File: config.mk
export PLATFORM = ihp-sg13g2
export DESIGN_NAME = leaf_tx_packetizer_flat
export DESIGN_NICKNAME = d
export VERILOG_FILES = /design/src/rtl/bft_pkt_pkg.sv /design/src/rtl/leaf_tx_packetizer_if.sv /design/src/rtl/tx_credit_counter.sv /design/src/rtl/leaf_tx_packetizer.sv /design/src/flat_wrapper.sv
export SDC_FILE = /design/constraint.sdc
export NUM_CORES = 1
export LEC_CHECK = 0
export ABC_AREA = 1
export BUFFER_PORTS_ARGS = -buffer_cell sg13g2_buf_2
export CAP_MARGIN = 20
export CORE_ASPECT_RATIO = 1.4
export CORE_UTILIZATION = 51
export CTS_CLUSTER_DIAMETER = 30
export DETAILED_ROUTE_END_ITERATION = 16
export PLACE_DENSITY_LB_ADDON = 0.08
export SYNTH_ARGS = -nofsm -noshare
export SYNTH_HDL_FRONTEND = slang
export SYNTH_SLANG_ARGS = --single-unit
File: constraint.sdc
create_clock -name clk -period 1.35 [get_ports clk]
set_input_delay 0.135 -clock clk [delete_from_list [all_inputs] [get_ports clk]]
set_output_delay 0.135 -clock clk [all_outputs]
set_load 0.03 [all_outputs]
File: src/rtl/bft_pkt_pkg.sv
// Shared BFT packet layout, default widths and transmit FSM encoding.
// Used by the leaf transmit packetizer and its credit counter.
package bft_pkt_pkg;

  localparam int PACKET_BITS           = 49;
  localparam int PAYLOAD_BITS          = 32;
  localparam int NUM_LEAF_BITS         = 5;
  localparam int NUM_PORT_BITS         = 4;
  localparam int NUM_ADDR_BITS         = 7;
  localparam int NUM_BRAM_ADDR_BITS    = 7;
  localparam int FREESPACE_UPDATE_SIZE = 64;
  localparam int CREDIT_PORT           = 1;

  // Field positions, LSB first: payload | addr | port | leaf | valid
  localparam int PAYLOAD_LSB = 0;
  localparam int ADDR_LSB    = PAYLOAD_LSB + PAYLOAD_BITS;
  localparam int PORT_LSB    = ADDR_LSB + NUM_ADDR_BITS;
  localparam int LEAF_LSB    = PORT_LSB + NUM_PORT_BITS;
  localparam int VALID_BIT   = LEAF_LSB + NUM_LEAF_BITS;

  typedef enum logic [1:0] {
    TX_IDLE   = 2'd0,
    TX_SEND   = 2'd1,
    TX_RESEND = 2'd2
  } tx_state_e;

endpackage

File: src/rtl/leaf_tx_packetizer_if.sv
// Bundle of the user stream, BFT and debug signals of the leaf transmit packetizer.
// master = producer/BFT side, slave = packetizer.
interface leaf_tx_packetizer_if;
  import bft_pkt_pkg::*;

  // vld_user2tx is held with din_user stable until a one-cycle ack_tx2user;
  // the BFT side has no backpressure, so each dout_tx2bft packet lasts one cycle.
  logic [NUM_LEAF_BITS-1:0]      dest_leaf;
  logic [NUM_PORT_BITS-1:0]      dest_port;
  logic [PAYLOAD_BITS-1:0]       din_user;
  logic                          vld_user2tx;
  logic                          ack_tx2user;
  logic [PACKET_BITS-1:0]        dout_tx2bft;
  logic [PACKET_BITS-1:0]        din_bft2tx;
  logic                          resend;
  logic [NUM_BRAM_ADDR_BITS:0]   credit_avail;
  tx_state_e                     fsm_state;

  modport master (
    output dest_leaf, dest_port, din_user, vld_user2tx, din_bft2tx, resend,
    input  ack_tx2user, dout_tx2bft, credit_avail, fsm_state
  );

  modport slave (
    input  dest_leaf, dest_port, din_user, vld_user2tx, din_bft2tx, resend,
    output ack_tx2user, dout_tx2bft, credit_avail, fsm_state
  );

endinterface

File: src/rtl/tx_credit_counter.sv
// Receiver-buffer credit: starts full, -1 per issued packet, +RETURN_SIZE per
// freespace update, saturating at MAX_CREDIT.
module tx_credit_counter #(
  parameter int CREDIT_BITS = bft_pkt_pkg::NUM_BRAM_ADDR_BITS + 1,
  parameter int MAX_CREDIT  = 2 ** bft_pkt_pkg::NUM_BRAM_ADDR_BITS,
  parameter int RETURN_SIZE = bft_pkt_pkg::FREESPACE_UPDATE_SIZE
) (
  input  logic                   clk,
  input  logic                   reset,
  input  logic                   consume,
  input  logic                   return_pulse,
  output logic [CREDIT_BITS-1:0] credit,
  output logic                   has_credit
);

  logic [CREDIT_BITS-1:0] credit_q;
  logic [CREDIT_BITS:0]   sum;
  logic                   take;

  assign has_credit = (credit_q != '0);
  assign take       = consume && has_credit;
  assign credit     = credit_q;

  // One extra bit of headroom so the add can be saturated after the subtract
  always_comb begin
    sum = {1'b0, credit_q}
        + (return_pulse ? (CREDIT_BITS+1)'(RETURN_SIZE) : '0)
        - {{CREDIT_BITS{1'b0}}, take};
  end

  always_ff @(posedge clk) begin
    if (reset) begin
      credit_q <= CREDIT_BITS'(MAX_CREDIT);
    end else if (sum > (CREDIT_BITS+1)'(MAX_CREDIT)) begin
      credit_q <= CREDIT_BITS'(MAX_CREDIT);
    end else begin
      credit_q <= sum[CREDIT_BITS-1:0];
    end
  end

endmodule

File: src/rtl/leaf_tx_packetizer.sv
// Wraps 32-bit user words into addressed BFT packets under receiver credit,
// with single-packet retransmit on request.
module leaf_tx_packetizer #(
  parameter int PACKET_BITS           = bft_pkt_pkg::PACKET_BITS,
  parameter int PAYLOAD_BITS          = bft_pkt_pkg::PAYLOAD_BITS,
  parameter int NUM_LEAF_BITS         = bft_pkt_pkg::NUM_LEAF_BITS,
  parameter int NUM_PORT_BITS         = bft_pkt_pkg::NUM_PORT_BITS,
  parameter int NUM_ADDR_BITS         = bft_pkt_pkg::NUM_ADDR_BITS,
  parameter int NUM_BRAM_ADDR_BITS    = bft_pkt_pkg::NUM_BRAM_ADDR_BITS,
  parameter int FREESPACE_UPDATE_SIZE = bft_pkt_pkg::FREESPACE_UPDATE_SIZE,
  parameter int CREDIT_PORT           = bft_pkt_pkg::CREDIT_PORT
) (
  input logic               clk,
  input logic               reset,
  leaf_tx_packetizer_if.slave bus
);

  localparam int CREDIT_BITS = NUM_BRAM_ADDR_BITS + 1;

  bft_pkt_pkg::tx_state_e     state_q, state_d;
  logic [PACKET_BITS-1:0]     dout_q, dout_d;
  logic [PACKET_BITS-1:0]     last_q, last_d;
  logic [PACKET_BITS-1:0]     new_pkt;
  logic [NUM_ADDR_BITS-1:0]   addr_q, addr_d;
  logic                       ack_q, ack_d;
  logic                       have_last_q, have_last_d;
  logic                       pend_q, pend_d;
  logic                       consume;
  logic                       credit_return;
  logic                       has_credit;
  logic [CREDIT_BITS-1:0]     credit;
  logic                       unused_bft_bits;

  assign credit_return = bus.din_bft2tx[bft_pkt_pkg::VALID_BIT]
    && (bus.din_bft2tx[bft_pkt_pkg::PORT_LSB +: NUM_PORT_BITS] == NUM_PORT_BITS'(CREDIT_PORT));
  assign unused_bft_bits = ^bus.din_bft2tx;

  always_comb begin
    new_pkt = '0;
    new_pkt[bft_pkt_pkg::PAYLOAD_LSB +: PAYLOAD_BITS]  = bus.din_user;
    new_pkt[bft_pkt_pkg::ADDR_LSB    +: NUM_ADDR_BITS] = addr_q;
    new_pkt[bft_pkt_pkg::PORT_LSB    +: NUM_PORT_BITS] = bus.dest_port;
    new_pkt[bft_pkt_pkg::LEAF_LSB    +: NUM_LEAF_BITS] = bus.dest_leaf;
    new_pkt[bft_pkt_pkg::VALID_BIT]                    = 1'b1;
  end

  tx_credit_counter #(
    .CREDIT_BITS (CREDIT_BITS),
    .MAX_CREDIT  (2 ** NUM_BRAM_ADDR_BITS),
    .RETURN_SIZE (FREESPACE_UPDATE_SIZE)
  ) u_credit (
    .clk          (clk),
    .reset        (reset),
    .consume      (consume),
    .return_pulse (credit_return),
    .credit       (credit),
    .has_credit   (has_credit)
  );

  // Decisions are made in IDLE and land in registers, so SEND/RESEND are the
  // cycles in which the packet is on the BFT port.
  always_comb begin
    state_d     = bft_pkt_pkg::TX_IDLE;
    dout_d      = '0;
    ack_d       = 1'b0;
    addr_d      = addr_q;
    last_d      = last_q;
    have_last_d = have_last_q;
    pend_d      = pend_q;
    consume     = 1'b0;
    case (state_q)
      bft_pkt_pkg::TX_IDLE: begin
        pend_d = 1'b0;
        if ((bus.resend || pend_q) && have_last_q) begin
          state_d = bft_pkt_pkg::TX_RESEND;
          dout_d  = last_q;
        end else if (bus.vld_user2tx && has_credit) begin
          state_d     = bft_pkt_pkg::TX_SEND;
          dout_d      = new_pkt;
          ack_d       = 1'b1;
          addr_d      = addr_q + NUM_ADDR_BITS'(1);
          last_d      = new_pkt;
          have_last_d = 1'b1;
          consume     = 1'b1;
        end
      end
      bft_pkt_pkg::TX_SEND, bft_pkt_pkg::TX_RESEND: begin
        // A resend request that arrives while busy is held for the next IDLE
        if (bus.resend) pend_d = 1'b1;
      end
      default: state_d = bft_pkt_pkg::TX_IDLE;
    endcase
  end

  always_ff @(posedge clk) begin
    if (reset) begin
      state_q     <= bft_pkt_pkg::TX_IDLE;
      dout_q      <= '0;
      ack_q       <= 1'b0;
      addr_q      <= '0;
      last_q      <= '0;
      have_last_q <= 1'b0;
      pend_q      <= 1'b0;
    end else begin
      state_q     <= state_d;
      dout_q      <= dout_d;
      ack_q       <= ack_d;
      addr_q      <= addr_d;
      last_q      <= last_d;
      have_last_q <= have_last_d;
      pend_q      <= pend_d;
    end
  end

  assign bus.dout_tx2bft  = dout_q;
  assign bus.ack_tx2user  = ack_q;
  assign bus.credit_avail = credit;
  assign bus.fsm_state    = state_q;

endmodule

File: src/flat_wrapper.sv
// flat-port wrapper written by rule: the top's interface ports become plain ports
module leaf_tx_packetizer_flat 
#(
  parameter int PACKET_BITS           = bft_pkt_pkg::PACKET_BITS,
  parameter int PAYLOAD_BITS          = bft_pkt_pkg::PAYLOAD_BITS,
  parameter int NUM_LEAF_BITS         = bft_pkt_pkg::NUM_LEAF_BITS,
  parameter int NUM_PORT_BITS         = bft_pkt_pkg::NUM_PORT_BITS,
  parameter int NUM_ADDR_BITS         = bft_pkt_pkg::NUM_ADDR_BITS,
  parameter int NUM_BRAM_ADDR_BITS    = bft_pkt_pkg::NUM_BRAM_ADDR_BITS,
  parameter int FREESPACE_UPDATE_SIZE = bft_pkt_pkg::FREESPACE_UPDATE_SIZE,
  parameter int CREDIT_PORT           = bft_pkt_pkg::CREDIT_PORT
)
  (clk, reset, bus_dest_leaf, bus_dest_port, bus_din_user, bus_vld_user2tx, bus_din_bft2tx, bus_resend, bus_ack_tx2user, bus_dout_tx2bft, bus_credit_avail, bus_fsm_state);
  leaf_tx_packetizer_if bus_i ();
  input logic clk;
  input logic reset;
  input wire logic [$bits(bus_i.dest_leaf)-1:0] bus_dest_leaf;
  input wire logic [$bits(bus_i.dest_port)-1:0] bus_dest_port;
  input wire logic [$bits(bus_i.din_user)-1:0] bus_din_user;
  input wire logic [$bits(bus_i.vld_user2tx)-1:0] bus_vld_user2tx;
  input wire logic [$bits(bus_i.din_bft2tx)-1:0] bus_din_bft2tx;
  input wire logic [$bits(bus_i.resend)-1:0] bus_resend;
  output wire logic [$bits(bus_i.ack_tx2user)-1:0] bus_ack_tx2user;
  output wire logic [$bits(bus_i.dout_tx2bft)-1:0] bus_dout_tx2bft;
  output wire logic [$bits(bus_i.credit_avail)-1:0] bus_credit_avail;
  output wire logic [$bits(bus_i.fsm_state)-1:0] bus_fsm_state;
  assign bus_i.dest_leaf = bus_dest_leaf;
  assign bus_i.dest_port = bus_dest_port;
  assign bus_i.din_user = bus_din_user;
  assign bus_i.vld_user2tx = bus_vld_user2tx;
  assign bus_i.din_bft2tx = bus_din_bft2tx;
  assign bus_i.resend = bus_resend;
  assign bus_ack_tx2user = bus_i.ack_tx2user;
  assign bus_dout_tx2bft = bus_i.dout_tx2bft;
  assign bus_credit_avail = bus_i.credit_avail;
  assign bus_fsm_state = bus_i.fsm_state;
  leaf_tx_packetizer #(.PACKET_BITS(PACKET_BITS), .PAYLOAD_BITS(PAYLOAD_BITS), .NUM_LEAF_BITS(NUM_LEAF_BITS), .NUM_PORT_BITS(NUM_PORT_BITS), .NUM_ADDR_BITS(NUM_ADDR_BITS), .NUM_BRAM_ADDR_BITS(NUM_BRAM_ADDR_BITS), .FREESPACE_UPDATE_SIZE(FREESPACE_UPDATE_SIZE), .CREDIT_PORT(CREDIT_PORT)) u_core (.clk(clk), .reset(reset), .bus(bus_i));
endmodule
==> flow_metrics.tcl, run 1 <==
set metrics [dict create \
    status "finished with violations" \
    violations "fanout limit" \
    arrival_ns 1.53 \
    drive_gt1_share_pct 25.6 \
    avgViaCountPerCell 4.80 \
    crit_required_ns 1.58 \
    grt.overflow.total 0 \
    gp_congestion 0.496 \
    drtIter0Drc 156 \
    syn2layout_area_growth_pct 53.1 \
    post-route-period-util_pct 96.3 \
    metal3_length_mm 6.06 \
    cts_buffers 49 \
    yosys_warnings 1 \
    worstHoldPathType "input port to flop" \
    nWellTaps 0 \
    synth_area_um2 8260 \
    rows 39 \
    startpoint_type "flop" \
    drv_fanout 1 \
    core-area_um2 15800 \
    cts_tree "done" \
    n_fill_cell 594 \
    ys_types 25 \
    start_util_pct 52.3 \
    final_cell_mix "buf_2 (120), tiehi (117), dfrbpq_1 (113)" \
    max_slew_margin_pct 91.9 \
    yosysSeqAreaShare_pct 69.4 \
    cellLeakagePower_nw 313 \
    n_antenna_cell 0 \
    clk_pin_slew_ns 0.02 \
    grt_pass1_vias 3891 \
    wl_per_cell_um 20.9 \
    place_ws_ns 0.0364 \
    power_mw 11.8 \
    fp.dieH_um 186 \
    grt_usage_pct 8.55 \
    irDropWorstVdd_v 0.00928 \
    dr_total_vias 3750 \
    rsz0062_at_grt "yes" \
    swShare_pct 20.0 \
    synth_area_per_cell_um2 19.2 \
    clkPwrFrac_pct 41.5 \
    firstDrtPassIters 4 \
    antenna_found_initial 0 \
    drc 0 \
    combinationalPowerShare_pct 12.1 \
    dp_hpwl_mm 10.8 \
    cap_violations 0 \
    fin_ws_ns 0.0496 \
    p_sw_mw 2.37 \
    finalCriticalPeriod_ns 1.30 \
    wl_metal4_um 345 \
    synthFlopType "dfrbpq_1" \
    seqCellArea_um2 5740 \
    port_buffers 109 \
    intPower_mw 9.45 \
    pwr_density_cell_nw_per_um2 935 \
    hold_viol_final 0 \
    synth_cells 431 \
    cts.sinks 117 \
    clock_path_buffers 3 \
    routed_wl_mm 16.3 \
    layout.nets 867 \
    path_class "flop to flop" \
    endpoint_kind "flop" \
    ioPinCount 154 \
    worst_pin_slew_ns 0.203 \
    grt_pass1_wl_mm 25.4 \
    finalClockSkew_ns 0.0118 \
    ctsRootBufferMaster "buf_8" \
    final_common_cell "buf_2" \
    max_freq_mhz 769 \
    slew_violations 0 \
    htreeDepth 5 \
    die_w_um 143 \
    multi_input_area_um2 2030 \
    clock_latency_ns 0.37 \
    dieArea_um2 26400 \
    grt_max_degree 17 \
    synth_seq_cells 117 \
    metal2Wirelength_mm 9.92 \
    p_seq_share_pct 46.4 \
    setup_violations 0 \
    ant_nets 0 \
    critPathMaxFanout 8 \
]
-- repair_timing --
action | in CTS | in global routing
setup buffers | 0 | 6
setup endpoints to repair | 0 | 76
endpoints found under the hold margin | 83 | 0
hold buffers | 42 | 0
gates resized for setup | 0 | 19
-- worst paths after layout --
path | slack, ns | start | depth (start not counted) | endpoint
setup / recovery | 0.05 | u_core.u_credit.credit[2] | 11 | u_core.bus.dout_tx2bft[15]
hold / removal | 0.06 | bus_resend | 4 | u_core.pend_q
setup reg to reg | 0.05 | u_core.u_credit.credit[2] | 11 | u_core.bus.dout_tx2bft[15]
hold reg to reg | 0.29 | u_core.last_q[17] | 2 | u_core.bus.dout_tx2bft[17]
-- stage by stage --
stage / util [%] / TNS (ns) / hold slack (ns) / cells / cell area [um2]
floorplan: - / 0 / 0.248 / 547 / 9100
finish: 80.1 / 0 / 0.0572 / 782 / 12600
global route: 80.1 / -0.391 / 0.0463 / 782 / 12600
detailed placement: 65.1 / 0 / 0.287 / 674 / 10300
CTS: 79.4 / 0 / 0.0529 / 776 / 12500
global placement: 65.1 / 0 / 0.278 / 674 / 10300
-- registers in the layout, summed over array words and instances (netlist names) --
signal	cells
u_core.bus.ack_tx2user	1
u_core.have_last_q	1
u_core.u_credit.credit	8
u_core.addr_q	7
u_core.bus.dout_tx2bft	49
u_core.last_q	48
u_core.pend_q	1
u_core.bus.fsm_state	2
-- critical path, stage by stage, from the launching register on --
cell,delay [ns]
dfrbpq_2,0.20
nor2_2,0.05
nand2_2,0.05
nor2_2,0.05
nor2_2,0.09
nand2_2,0.12
buf_1,0.10
nor2_2,0.08
buf_4,0.15
buf_4,0.13
nand2_1,0.09
o21ai_1,0.06
-- Yosys cell counts (2+ instances only) --
library cell / number / share of area [%]
xnor2_1: 5 / 0.88
nand3_1: 8 / 0.88
o21ai_1: 98 / 11
inv_1: 66 / 4.4
nor2_2: 5 / 0.66
buf_2: 4 / 0.44
nand4_1: 2 / 0.26
nor3_1: 9 / 0.99
nand2_1: 61 / 5.4
nand2b_1: 2 / 0.22
a21oi_1: 8 / 0.88
buf_1: 13 / 1.1
dfrbpq_1: 117 / 69
nand2_2: 5 / 0.66
nor2_1: 17 / 1.5
a21o_1: 2 / 0.31
-- metal layers --
metal   track usage [%]  vias to the layer above  part of all wire (%)
Metal1                -                     2052                     -
Metal2             23.9                     1626                    61
Metal3             11.6                       72                    37
Metal4                0                        0                   2.1
Metal5                0                        -                     0
-- kinds of logic after synthesis --
kind of cell / after synthesis / share of synthesized area [%]
other: 1 / 0.0879
xor gates and xnor gates: 6 / 1.05
and+or+nand+nor: 114 / 11.3
buffers and inverters: 85 / 6.20
DFF: 117 / 69.4
AOI/OAI and AO/OA: 108 / 12.0
-- cell type report --
type                       instances  area share [%]
tie                              117            6.72
multi-input combinational        228            16.1
clock buffer                      49            11.9
timing repair buffer             193            16.5
inverter                          67            2.90
sequential                       117            45.4
clock inverter                    11           0.474
-- power groups by stage --
stage	clock, mW	sequential, mW	combinational (mW)
2_1_floorplan	0	5.72	0.593
3_3_place_gp	0	5.50	1.26
6_report	4.90	5.49	1.43
5_1_grt	5.15	5.51	1.58
4_1_cts	4.95	5.48	1.37
3_5_place_dp	0	5.51	1.28
(Power assumes the default switching activity.)
==> run 2, diff against run 1 <==
Settings changed: CORE_UTILIZATION 51 to 55.
Clock period 1.35 ns to 1.5 ns, I/O delays scaled along.
==> run 2 against run 1 <==
Net effect:
- the flow still finishes with violations (fanout limit)
- critical path depth fell by 1
- global-route usage rose by 2.2 points
- final area shrank 0.73%
- maximum frequency is 3.4% lower
- cell count shrank 1.2%
- critical endpoint unchanged
- via count rose by 7.0%
==> flow_metrics.tcl, run 2 (synthesis results as in run 1) <==
set metrics [dict create \
    status "finished with violations" \
    violations "fanout limit" \
    start_util_pct 57.2 \
    startpoint_type "flop" \
    die_w_um 139 \
    dp_hpwl_mm 11.0 \
    final_cell_mix "buf_2 (120), tiehi (117), dfrbpq_1 (115)" \
    irDropWorstVdd_v 0.0135 \
    drv_fanout 1 \
    metal2Wirelength_mm 11.6 \
    slew_violations 0 \
    tns_ns 0 \
    arrival_ns 1.55 \
    wl_per_cell_um 24.9 \
    cts_buffers 49 \
    n_fill_cell 424 \
    nWellTaps 0 \
    grt_max_degree 17 \
    cp-startpoint "u_core.u_credit.credit[2]" \
    pwr_density_cell_nw_per_um2 852 \
    layout.nets 858 \
    grt.overflow.total 0 \
    gp_congestion 0.504 \
    multi_input_area_um2 2010 \
    drc 0 \
    cts_tree "done" \
    syn2layout_area_growth_pct 52.0 \
    path_class "flop to flop" \
    fp.dieH_um 180 \
    dieArea_um2 24900 \
    largest_reg_flops 49 \
    finalClockSkew_ns 0.00823 \
    critPathMaxFanout 8 \
    ctsRootBufferMaster "buf_8" \
    grt_pass1_vias 4026 \
    hp-start "bus_din_user[15]" \
    cap_violations 0 \
    avgViaCountPerCell 5.19 \
    port_buffers 109 \
    power_mw 10.7 \
    clk_pin_slew_ns 0.02 \
    drtIter0Drc 237 \
    endpoint_kind "flop" \
    ioPinCount 154 \
    seqCellArea_um2 5740 \
    worst_pin_slew_ns 0.188 \
    cts.sinks 117 \
    max_freq_mhz 743 \
    core-area_um2 14400 \
    rr_startpoint "u_core.u_credit.credit[2]" \
    rsz0062_at_grt "no" \
    hold_viol_final 0 \
    clock_path_buffers 3 \
    grt_usage_pct 10.8 \
    setup_violations 0 \
    dr_total_vias 4014 \
    metal3_length_mm 6.67 \
    drive_gt1_share_pct 24.8 \
    ant_nets 0 \
    firstDrtPassIters 4 \
    wl_metal4_um 986 \
    routed_wl_mm 19.3 \
    clock_latency_ns 0.36 \
    n_antenna_cell 0 \
    final_common_cell "buf_2" \
    grt_pass1_wl_mm 29.2 \
    htreeDepth 5 \
    antenna_found_initial 0 \
    rows 37 \
    finalCriticalPeriod_ns 1.35 \
    post-route-period-util_pct 89.7 \
    max_slew_margin_pct 92.5 \
    worstHoldPathType "input port to flop" \
    crit_required_ns 1.70 \
    cellLeakagePower_nw 246 \
    fin_util_pct 86.9 \
]
## run 2: area by class of cell
type                       count  share of cell area, %
clock buffer                  49                   12.0
clock inverter                11                  0.477
inverter                      67                   2.92
multi-input combinational    228                   16.0
sequential                   117                   45.7
tie                          117                   6.77
timing repair buffer         184                   16.1
## run 2: final timing paths
path                                      to  slack, ns  depth (start not counted)
setup / recovery  u_core.bus.dout_tx2bft[15]       0.15                         10
hold / removal             u_core.last_q[15]       0.02                          3
setup reg to reg  u_core.bus.dout_tx2bft[15]       0.15                         10
hold reg to reg             u_core.addr_q[6]       0.29                          1
## run 2: critical path, cell delays in order, from the launching register on
cell	delay, ns
dfrbpq_1	0.21
nor2_2	0.07
nand2_2	0.05
nor2_2	0.04
nor2_2	0.09
nand2_2	0.13
nor2_2	0.10
buf_4	0.14
buf_2	0.13
nand2_1	0.12
o21ai_1	0.10
## run 2: repair_timing
| item | in CTS | in global routing |
|---|---|---|
| setup buffers | 0 | 2 |
| endpoints found under the setup margin | 0 | 47 |
| endpoints found under the hold margin | 78 | 0 |
| hold buffers | 41 | 0 |
| gates resized for setup | 0 | 8 |
## run 2: metal layers
layer,track usage [%],vias to the layer above,part of all wire (%)
Metal3,12.8,164,35
Metal2,32.4,1810,60
Metal4,0.866,0,5.1
Metal5,0,-,0
Metal1,-,2040,-
## run 2: stage by stage
step	worst slack [ns]	instance area, um2	cells	hold WS [ns]
after global routing	0.00965	12500	773	0.0233
final	0.154	12500	773	0.0217
after detailed placement	0.144	10300	670	0.290
after global placement	0.178	10300	670	0.275
after CTS	0.0897	12500	771	0.0119
after floorplan	0.243	9100	547	0.263
## run 2: report_power, final
group	internal, mW	switching [mW]	total (mW)
clock	3.18	1.27	4.44
sequential	4.84	0.108	4.95
combinational	0.471	0.830	1.30
total	8.49	2.20	10.7
==> run 3, diff against run 2 <==
Settings changed: ABC_AREA 1 to 0, CORE_UTILIZATION 55 to 56.
==> run 3 against run 2 <==
Net effect:
- wire length fell by 2.1%
- the flow still finishes with violations (fanout limit)
- non-clock buffer count is 17 higher
- maximum frequency fell by 3.7%
- largest cell class unchanged
- die area is 6.6% higher
- critical path depth is 3 lower
- synthesized area grew 11%
- cell count is 8.0% higher
- critical endpoint is now u_core.last_q[9]
- power rose by 2.7%
- global-route usage down 0.88 points
- highest routed layer unchanged
- via count rose by 8.2%
==> flow_metrics.tcl, run 3 <==
set metrics [dict create \
    fp.dieH_um 186 \
    stdcell_count 835 \
    grt_pass1_wl_mm 29.9 \
    n_antenna_cell 0 \
    path_class "flop to flop" \
    worst_r2r_path_depth 7 \
    layout.nets 920 \
    synth_area_um2 9120 \
    pwr_density_cell_nw_per_um2 822 \
    drc 0 \
    synth_seq_cells 117 \
    cp_top_family "simple AND/OR/NAND/NOR gates" \
    fin_ws_ns 0.103 \
    finalCriticalPeriod_ns 1.40 \
    htreeDepth 5 \
    routed_wl_mm 18.9 \
    setup_violations 0 \
    dieArea_um2 26600 \
    gp_congestion 0.537 \
    cap_violations 0 \
    startpoint_type "flop" \
    port_buffers 109 \
    firstDrtPassIters 4 \
    cts_buffers 49 \
    wl_per_cell_um 22.6 \
    min_path_cells 3 \
    endpoint_kind "flop" \
    ioPinCount 154 \
    ctsRootBufferMaster "buf_8" \
    grt.overflow.total 0 \
    cts.sinks 117 \
    drv_fanout 1 \
    critPathMaxFanout 7 \
    violations "fanout limit" \
    ys_types 28 \
    place_ws_ns -0.0253 \
    final_common_cell "buf_2" \
    yosysSeqAreaShare_pct 62.8 \
    max_slew_margin_pct 89.0 \
    max_freq_mhz 716 \
    path_cells "o21ai_1, nand3_1, nor2_2, buf_2, buf_1, nand2_1, a21oi_1" \
    avgViaCountPerCell 5.20 \
    clock_path_buffers 3 \
    synth_cells 488 \
    dp_hpwl_mm 12.7 \
    drive_gt1_share_pct 20.7 \
    rows 39 \
    cts_tree "done" \
    drtIter0Drc 225 \
    clock_latency_ns 0.37 \
    ys_top_cells_by_area "dfrbpq_1 (63%), nand2_1 (8.4%), a21o_1 (7.0%)" \
    status "finished with violations" \
    antenna_found_initial 0 \
    start_util_pct 57.6 \
    rsz0062_at_grt "no" \
    die_w_um 143 \
    syn2layout_area_growth_pct 46.5 \
    grt_usage_pct 9.89 \
    slew_violations 0 \
    arrival_ns 1.61 \
    ant_nets 0 \
    dr_total_vias 4343 \
    synth.most_common_cell "dfrbpq_1" \
    worst_pin_slew_ns 0.276 \
    dp.cells 733 \
    cellLeakagePower_nw 270 \
    hold_viol_final 0 \
    path_depth 7 \
    grt_pass1_vias 4578 \
    clk_pin_slew_ns 0.02 \
    synth_area_per_cell_um2 18.7 \
    nWellTaps 0 \
    critPathBufInv 2 \
    core-area_um2 15900 \
    largest_reg_flops 49 \
    final_cell_mix "buf_2 (119), dfrbpq_1 (117), tiehi (117)" \
    cts_setup_buffers 0 \
    synthFlopType "dfrbpq_1" \
    synth.top_cell.area_share_pct 62.8 \
    post-route-period-util_pct 93.1 \
    crit_required_ns 1.72 \
    critPathMaxStageDelay_ns 0.23 \
    synth_common_cells "dfrbpq_1 (117), nand2_1 (105), a21oi_1 (57)" \
    n_fill_cell 565 \
    cp_slowest_cell "nor2_2" \
    finalClockSkew_ns 0.0120 \
    yosys_warnings 1 \
    irDropWorstVdd_v 0.00897 \
    worstHoldPathType "input port to flop" \
    synth_top_area_cell "dfrbpq_1" \
    grt_max_degree 17 \
]
run 3: changes by cell type in the layout (fill, tap and decap cells not counted), sizes merged, moves of 39 or more:
cell / before / now
a21o: 2 / 50
inv: 78 / 16
o21ai: 98 / 7
and2: 1 / 50
a21oi: 8 / 57
nand2: 66 / 105
run 3: final cells by class:
cell class                 instances  area, um2  area share (%)
clock buffer                      49       1500            11.2
timing repair buffer             201       2080            15.6
clock inverter                    11       59.9           0.448
sequential                       117       5730            42.9
inverter                           5       27.2           0.204
multi-input combinational        335       3120            23.3
tie                              117        849            6.35
run 3: cell families after synthesis:
| kind of cell | Yosys count | synth area share [%] |
|---|---|---|
| and+or+nand+nor | 207 | 18.7 |
| muxes | 1 | 0.199 |
| buffers and inverters | 35 | 2.96 |
| other | 1 | 0.0795 |
| AOI/OAI and AO/OA | 118 | 13.8 |
| xor gates and xnor gates | 9 | 1.43 |
| DFF | 117 | 62.8 |
run 3: power by group:
part / internal (mW) / switching [mW] / total, mW
Sequential: 4.80 / 0.145 / 4.94
Combinational: 0.609 / 0.999 / 1.61
Clock: 3.18 / 1.26 / 4.43
run 3: timing repair:
action / 4_1_cts / 5_1_grt
hold buffers: 42 / 0
endpoints found under the hold margin: 83 / 0
resized for setup: 1 / 3
setup endpoints to repair: 3 / 14
run 3: path summary, 6_finish.rpt:
check                     start                 end  slack [ns]
max               u_core.pend_q    u_core.last_q[9]        0.10
min                  bus_resend       u_core.pend_q        0.01
max reg2reg       u_core.pend_q    u_core.last_q[9]        0.10
min reg2reg  u_core.have_last_q  u_core.have_last_q        0.29
run 3: worst min-delay path, stage by stage:
cell and delay, ns:
buf_2 0.06, a21oi_1 0.07, nor3_1 0.04
run 3: per-stage QoR:
step	power, mW	hold WS (ns)	area (um2)	util [%]	setup TNS, ns
floorplan	5.92	0.256	9970	-	0
global placement	6.41	0.282	11100	70.1	0
detailed placement	6.47	0.290	11100	70.1	-0.0796
CTS	11.0	0.00188	13400	84.3	0
global route	11.4	0.00144	13400	84.4	0
finish	11.0	0.0114	13400	84.4	0
run 3: layer usage:
layer	GRT usage [%]	up-vias	wire length, um
Metal1	-	2299	-
Metal5	0	-	0
Metal4	0.172	0	595
Metal2	28.2	1958	11400
Metal3	12.9	86	6910
